[src/rtl/dc_bsp_pkg.sv]
// Shared board-support definitions for the I/O pipe egress path:
// channel count, shim beat width, channel tag width and the mux FSM states.
package dc_bsp_pkg;

   localparam int IO_PIPES_NUM_CHAN      = 16;
   localparam int SHIM_AVST_DATA_WIDTH   = 64;
   localparam int IO_PIPES_TX_CHAN_WIDTH = $clog2(IO_PIPES_NUM_CHAN);

   typedef enum logic {
      IDLE   = 1'b0,
      LOCKED = 1'b1
   } io_pipes_tx_state_e;

endpackage : dc_bsp_pkg

[src/rtl/io_pipes_tx_skid.sv]
// Generic 2-entry valid/ready skid buffer. in_ready comes only from the
// occupancy register, so there is no combinational path from out_ready back
// to in_ready. Payload reads as zero while the buffer is empty.
module io_pipes_tx_skid
   import dc_bsp_pkg::*;
#(
   parameter int W = 8
) (
   input  logic         clk,
   input  logic         reset,
   input  logic         in_valid,
   output logic         in_ready,
   input  logic [W-1:0] in_payload,
   output logic         out_valid,
   input  logic         out_ready,
   output logic [W-1:0] out_payload
);

   logic [W-1:0] mem_reg [2];
   logic         wr_ptr_reg;
   logic         rd_ptr_reg;
   logic [1:0]   count_reg;
   logic         push;
   logic         pop;

   assign in_ready    = (count_reg != 2'd2);
   assign out_valid   = (count_reg != 2'd0);
   assign push        = in_valid & in_ready;
   assign pop         = out_valid & out_ready;
   assign out_payload = out_valid ? mem_reg[rd_ptr_reg] : '0;

   // Occupancy and pointers; reset discards anything buffered.
   always_ff @(posedge clk) begin
      if (reset) begin
         wr_ptr_reg <= 1'b0;
         rd_ptr_reg <= 1'b0;
         count_reg  <= 2'd0;
      end else begin
         if (push) wr_ptr_reg <= ~wr_ptr_reg;
         if (pop)  rd_ptr_reg <= ~rd_ptr_reg;
         count_reg <= count_reg + {1'b0, push} - {1'b0, pop};
      end
   end

   // Storage entries carry no reset; the empty flag masks stale contents.
   always_ff @(posedge clk) begin
      if (push) mem_reg[wr_ptr_reg] <= in_payload;
   end

endmodule : io_pipes_tx_skid

[src/rtl/io_pipes_tx_mux.sv]
// Kernel-to-host egress mux: merges NUM_CHAN Avalon-ST pipe channels into one
// channel-tagged stream with packet-atomic round-robin arbitration.
// Optional macro IO_PIPES_TX_OUTREG_EN registers the outputs through a
// 2-entry skid buffer (1-cycle latency); otherwise the path is combinational.
module io_pipes_tx_mux
   import dc_bsp_pkg::*;
#(
   parameter int NUM_CHAN   = IO_PIPES_NUM_CHAN,
   parameter int DATA_WIDTH = SHIM_AVST_DATA_WIDTH,
   parameter int CHAN_WIDTH = $clog2(NUM_CHAN)
) (
   input  logic                           clk,
   input  logic                           reset,
   input  logic [NUM_CHAN-1:0]            k_valid,
   input  logic [NUM_CHAN*DATA_WIDTH-1:0] k_data,
   input  logic [NUM_CHAN-1:0]            k_sop,
   input  logic [NUM_CHAN-1:0]            k_eop,
   output logic [NUM_CHAN-1:0]            k_ready,
   output logic                           tx_valid,
   output logic [DATA_WIDTH-1:0]          tx_data,
   output logic [CHAN_WIDTH-1:0]          tx_channel,
   output logic                           tx_sop,
   output logic                           tx_eop,
   input  logic                           tx_ready
);

   // First requester strictly after ptr, wrapping; MSB flags "found".
   function automatic logic [CHAN_WIDTH:0] rr_first(input logic [NUM_CHAN-1:0] req,
                                                    input logic [CHAN_WIDTH-1:0] ptr);
      logic [CHAN_WIDTH:0] res;
      int                  idx;
      res = '0;
      for (int k = NUM_CHAN; k >= 1; k--) begin
         idx = (int'(ptr) + k) % NUM_CHAN;
         if (req[idx]) res = {1'b1, idx[CHAN_WIDTH-1:0]};
      end
      return res;
   endfunction

   io_pipes_tx_state_e    state_reg;
   logic [CHAN_WIDTH-1:0] rr_ptr_reg;
   logic [CHAN_WIDTH-1:0] lock_chan_reg;
   logic                  hold_reg;
   logic [CHAN_WIDTH-1:0] hold_chan_reg;

   logic [CHAN_WIDTH:0]   rr_res;
   logic [CHAN_WIDTH-1:0] sel_chan;
   logic                  sel_valid;
   logic [DATA_WIDTH-1:0] sel_data;
   logic                  sel_sop;
   logic                  sel_eop;
   logic                  accept;
   logic                  fire;

   assign rr_res = rr_first(k_valid, rr_ptr_reg);

   // Selected source: locked channel, else a stalled grant frozen until
   // accepted, else the fresh round-robin winner.
   always_comb begin
      sel_chan  = rr_res[CHAN_WIDTH-1:0];
      sel_valid = rr_res[CHAN_WIDTH];
      if (state_reg == LOCKED) begin
         sel_chan  = lock_chan_reg;
         sel_valid = k_valid[lock_chan_reg];
      end else if (hold_reg) begin
         sel_chan  = hold_chan_reg;
         sel_valid = k_valid[hold_chan_reg];
      end
      if (reset) sel_valid = 1'b0;
   end

   assign sel_data = k_data[int'(sel_chan)*DATA_WIDTH +: DATA_WIDTH];
   assign sel_sop  = k_sop[sel_chan];
   assign sel_eop  = k_eop[sel_chan];
   assign fire     = sel_valid & accept;

   // Ready is one-hot on the selected channel, or all zero.
   generate
      for (genvar gi = 0; gi < NUM_CHAN; gi++) begin : g_ready
         assign k_ready[gi] = sel_valid & accept & (sel_chan == CHAN_WIDTH'(gi));
      end
   endgenerate

`ifdef IO_PIPES_TX_OUTREG_EN
   localparam int PW = 2 + CHAN_WIDTH + DATA_WIDTH;
   logic [PW-1:0] out_payload;

   io_pipes_tx_skid #(
      .W (PW)
   ) u_skid (
      .clk         (clk),
      .reset       (reset),
      .in_valid    (sel_valid),
      .in_ready    (accept),
      .in_payload  ({sel_sop, sel_eop, sel_chan, sel_data}),
      .out_valid   (tx_valid),
      .out_ready   (tx_ready),
      .out_payload (out_payload)
   );

   assign {tx_sop, tx_eop, tx_channel, tx_data} = out_payload;
`else
   assign accept     = tx_ready;
   assign tx_valid   = sel_valid;
   assign tx_data    = sel_valid ? sel_data : '0;
   assign tx_channel = sel_valid ? sel_chan : '0;
   assign tx_sop     = sel_valid & sel_sop;
   assign tx_eop     = sel_valid & sel_eop;
`endif

   // Arbitration FSM: lock on a non-final beat, release on eop and resume the
   // search just after the channel that finished.
   always_ff @(posedge clk) begin
      if (reset) begin
         state_reg     <= IDLE;
         rr_ptr_reg    <= CHAN_WIDTH'(NUM_CHAN - 1);
         lock_chan_reg <= '0;
         hold_reg      <= 1'b0;
         hold_chan_reg <= '0;
      end else begin
         case (state_reg)
            IDLE: begin
               if (fire) begin
                  hold_reg <= 1'b0;
                  if (sel_eop) begin
                     rr_ptr_reg <= sel_chan;
                  end else begin
                     state_reg     <= LOCKED;
                     lock_chan_reg <= sel_chan;
                  end
               end else if (sel_valid) begin
                  hold_reg      <= 1'b1;
                  hold_chan_reg <= sel_chan;
               end else begin
                  hold_reg <= 1'b0;
               end
            end
            LOCKED: begin
               if (fire && sel_eop) begin
                  state_reg  <= IDLE;
                  rr_ptr_reg <= lock_chan_reg;
               end
            end
            default: state_reg <= IDLE;
         endcase
      end
   end

endmodule : io_pipes_tx_mux
[config.mk]
export PLATFORM = ihp-sg13g2
export DESIGN_NAME = io_pipes_tx_mux
export DESIGN_NICKNAME = d
export VERILOG_FILES = /design/src/rtl/dc_bsp_pkg.sv /design/src/rtl/io_pipes_tx_skid.sv /design/src/rtl/io_pipes_tx_mux.sv
export SDC_FILE = /design/constraint.sdc
export NUM_CORES = 1
export LEC_CHECK = 0
export ABC_CLOCK_PERIOD_IN_PS = 3100
export BUFFER_PORTS_ARGS = -buffer_cell sg13g2_buf_4
export CAP_MARGIN = 20
export CORE_AREA = 20 20 376 379
export DETAILED_ROUTE_END_ITERATION = 6
export DIE_AREA = 0 0 396 399
export MAX_ROUTING_LAYER = Metal4
export PLACE_DENSITY = 0.42
export SYNTH_ARGS = -nofsm -noshare
export SYNTH_HDL_FRONTEND = slang
export SYNTH_HIERARCHICAL = 1
export SYNTH_SLANG_ARGS = --single-unit
[constraint.sdc]
create_clock -name clk -period 3.1 [get_ports clk]
set_clock_uncertainty 0.05 [all_clocks]
set_input_delay 0.31 -clock clk [delete_from_list [all_inputs] [get_ports clk]]
set_output_delay 0.31 -clock clk [all_outputs]
set_load 0.1 [all_outputs]
==> run_results.csv <==
group,metric,value,unit
setup_path,critPathSlowestCell,"dfrbpq_2",
cts,clockBufferDepth,2,
layout,final_common_cell,"buf_4",
layout,drive_gt1_frac,0.594,
setup_path,crit_top_cell,"buf_8",
floorplanning,nWellTaps,0,
grt,grt_overflow,0,
setup_path,crit_type,"flip-flop to output pin",
layout,fin_cells,2525,
timing,grt_setup_unrepaired,"yes",
grt,grt_max_degree,9,
cts,cts_tree,"built",
yosys,netlist_area,21000,um2
placement,dp_hpwl,173,mm
route,drtIter0Drc,1585,
timing,setup_violations,90,
route,metal3_length,92.8,mm
timing,hold_violations,0,
setup_path,start_kind,"flip-flop",
route,wl_per_cell,73.9,um
layout,area_growth_syn_to_layout,121,%
grt,track_usage,0.204,
setup_path,endpoint_kind,"output pin",
cts,cts.reportedPaths.clkPinSlew,0.02,ns
timing,min_period,3.41,ns
yosys,ys_warn_count,3,
cts,clkSinkCount,14,
layout,fill_cells,7921,
timing,tns,-17.79,ns
cts,h-tree-depth,1,
grt,antenna_found_initial,4,
floorplanning,die_h,399,um
yosys,ys_seq_area_frac,0.0327,
yosys,synth.avg_cell_area,21.6,um2
grt,grt_pass1_wl,232,mm
timing,fmax,293,MHz
cts,cts-root-buf,"buf_16",
hold_path,hold_class,"primary input to flip-flop",
placement,port_buffers,1161,
route,wl_metal2,86.8,mm
setup_path,worstPathArrival,3.05,ns
route,routed-wl-metal4,7.19,mm
status,status,"finished with violations",
timing,drv_slew,0,
grt,first_global_vias,18000,
floorplanning,ioPinCount,1162,
timing,drv_fanout,0,
floorplanning,die_w,396,um
layout,final_cell_mix,"1099 x buf_4, 370 x mux4_1, 286 x buf_1, 157 x buf_8, 101 x buf_16",
route,firstDrtPassIters,5,
route,wirelength,187,mm
status,violations,"negative setup slack",
setup_path,required,2.74,ns
floorplanning,rows,94,
timing,relSlewSlack,0.829,
placement,pre_cts_slack,-0.291,ns
yosys,synthFlopType,"dfrbpq_1",
setup_path,worstPathCellList,"buf_8, buf_1, mux2_1, mux4_1, mux2_1, buf_2, buf_1, a21o_1, o21ai_1, nand3_1, a221oi_1, buf_2, a21oi_2, buf_8, buf_8, buf_16, buf_16, buf_16, mux4_1, mux4_1, and2_1, buf_8",
route,ant_nets,0,
yosys,syn-instance-count,973,
timing,period_share,1.10,
timing,worst_slew_pin_slew,0.428,ns
yosys,ys_seq_elements,14,
route,drcViolationCount,0,
route,top_layer_used,"Metal4",
floorplanning,core-area,126000,um2
route,vias,17100,
floorplanning,die_area,158000,um2
job,drv_cap,0,
floorplanning,start_util,0.166,
layout,nets,3599,
route,avgViaCountPerCell,6.78,
timing,layout_setup_ws,-0.312,ns
setup_path,critPathMaxFanout,8,
cts,numCtsBuffers,3,
setup_path,critPathMaxStageDelay,0.25,ns
cts,clk_latency,0.12,ns
yosys,synth.distinct_cells,37,
placement,place_inst,2360,
placement,routabilityCongestion,1.02,
synth_stat cells, types with 2 or more instances:
library cell | instances | area share
a21o_1 | 10 | 0.0061
a21oi_1 | 21 | 0.0091
a21oi_2 | 2 | 0.0014
a221oi_1 | 12 | 0.0083
a22oi_1 | 16 | 0.0083
and2_1 | 77 | 0.033
and4_1 | 2 | 0.0014
buf_1 | 43 | 0.015
buf_16 | 2 | 0.0043
buf_2 | 75 | 0.032
buf_4 | 44 | 0.030
buf_8 | 8 | 0.0090
dfrbpq_1 | 14 | 0.033
inv_1 | 25 | 0.0065
mux2_1 | 48 | 0.041
mux4_1 | 370 | 0.67
nand2_1 | 31 | 0.011
nand2b_1 | 17 | 0.0073
nand3_1 | 16 | 0.0069
nand3b_1 | 4 | 0.0024
nand4_1 | 9 | 0.0047
nor2_1 | 45 | 0.016
nor2b_1 | 10 | 0.0043
nor3_1 | 9 | 0.0039
nor4_1 | 7 | 0.0036
o21ai_1 | 26 | 0.011
or2_1 | 7 | 0.0030
or3_1 | 3 | 0.0018
xnor2_1 | 11 | 0.0076
xor2_1 | 2 | 0.0014
worst max-delay path: cells and delay by family, from the launching register on:
kind | cells | cell delay [ns]
buffers and inverters | 11 | 1.05
AOI/OAI and AO/OA | 4 | 0.43
and+or+nand+nor | 2 | 0.22
muxes | 5 | 0.97
DFF | 1 | 0.25
routing by layer:
layer,track usage,vias to the layer above
Metal3,0.264,701
Metal4,0.00512,0
Metal5,-,-
Metal2,0.326,8827
Metal1,-,7584
cells by family after synthesis:
group                     after synthesis  share of synthesized area
AOI/OAI and AO/OA                      87                     0.0443
xor gates and xnor gates               13                    0.00899
buffers and inverters                 198                     0.0979
DFF                                    14                     0.0327
muxes                                 418                      0.713
other                                   1                   0.000346
and+or+nand+nor                       242                      0.103
cell type report:
class	count	area, um2	area share
inverter	26	151	0.00325
timing repair buffer	1705	26800	0.578
sequential	14	689	0.0149
clock buffer	3	136	0.00294
tie	14	102	0.00219
antenna	3	16.3	0.000352
multi-input combinational	760	18500	0.399
stage by stage:
step                       util  instance area [um2]  hold WS, ns
after global placement    0.325                41100        0.346
after global routing      0.367                46300        0.371
after CTS                 0.356                45000        0.346
after floorplan               -                21100        0.259
after detailed placement  0.325                41100        0.351
final                     0.367                46300        0.354
final timing paths:
path | start | end | slack (ns) | cells past startpoint
setup / recovery | rr_ptr_reg[1] | tx_data[21] | -0.31 | 22
hold / removal | reset | rr_ptr_reg[2] | 0.35 | 3
setup reg to reg | rr_ptr_reg[1] | hold_chan_reg[3] | -0.22 | 34
hold reg to reg | hold_chan_reg[0] | hold_chan_reg[0] | 0.36 | 2
timing repair:
action,in CTS,in global routing
hold buffers,0,0
gates resized for setup,279,103
setup endpoints to repair,94,97
pin swaps,51,35
setup buffers,127,64
Power is left out: the tool's default activity adds up to more than one toggle a clock period on the data nets, which glitch-free logic cannot reach.
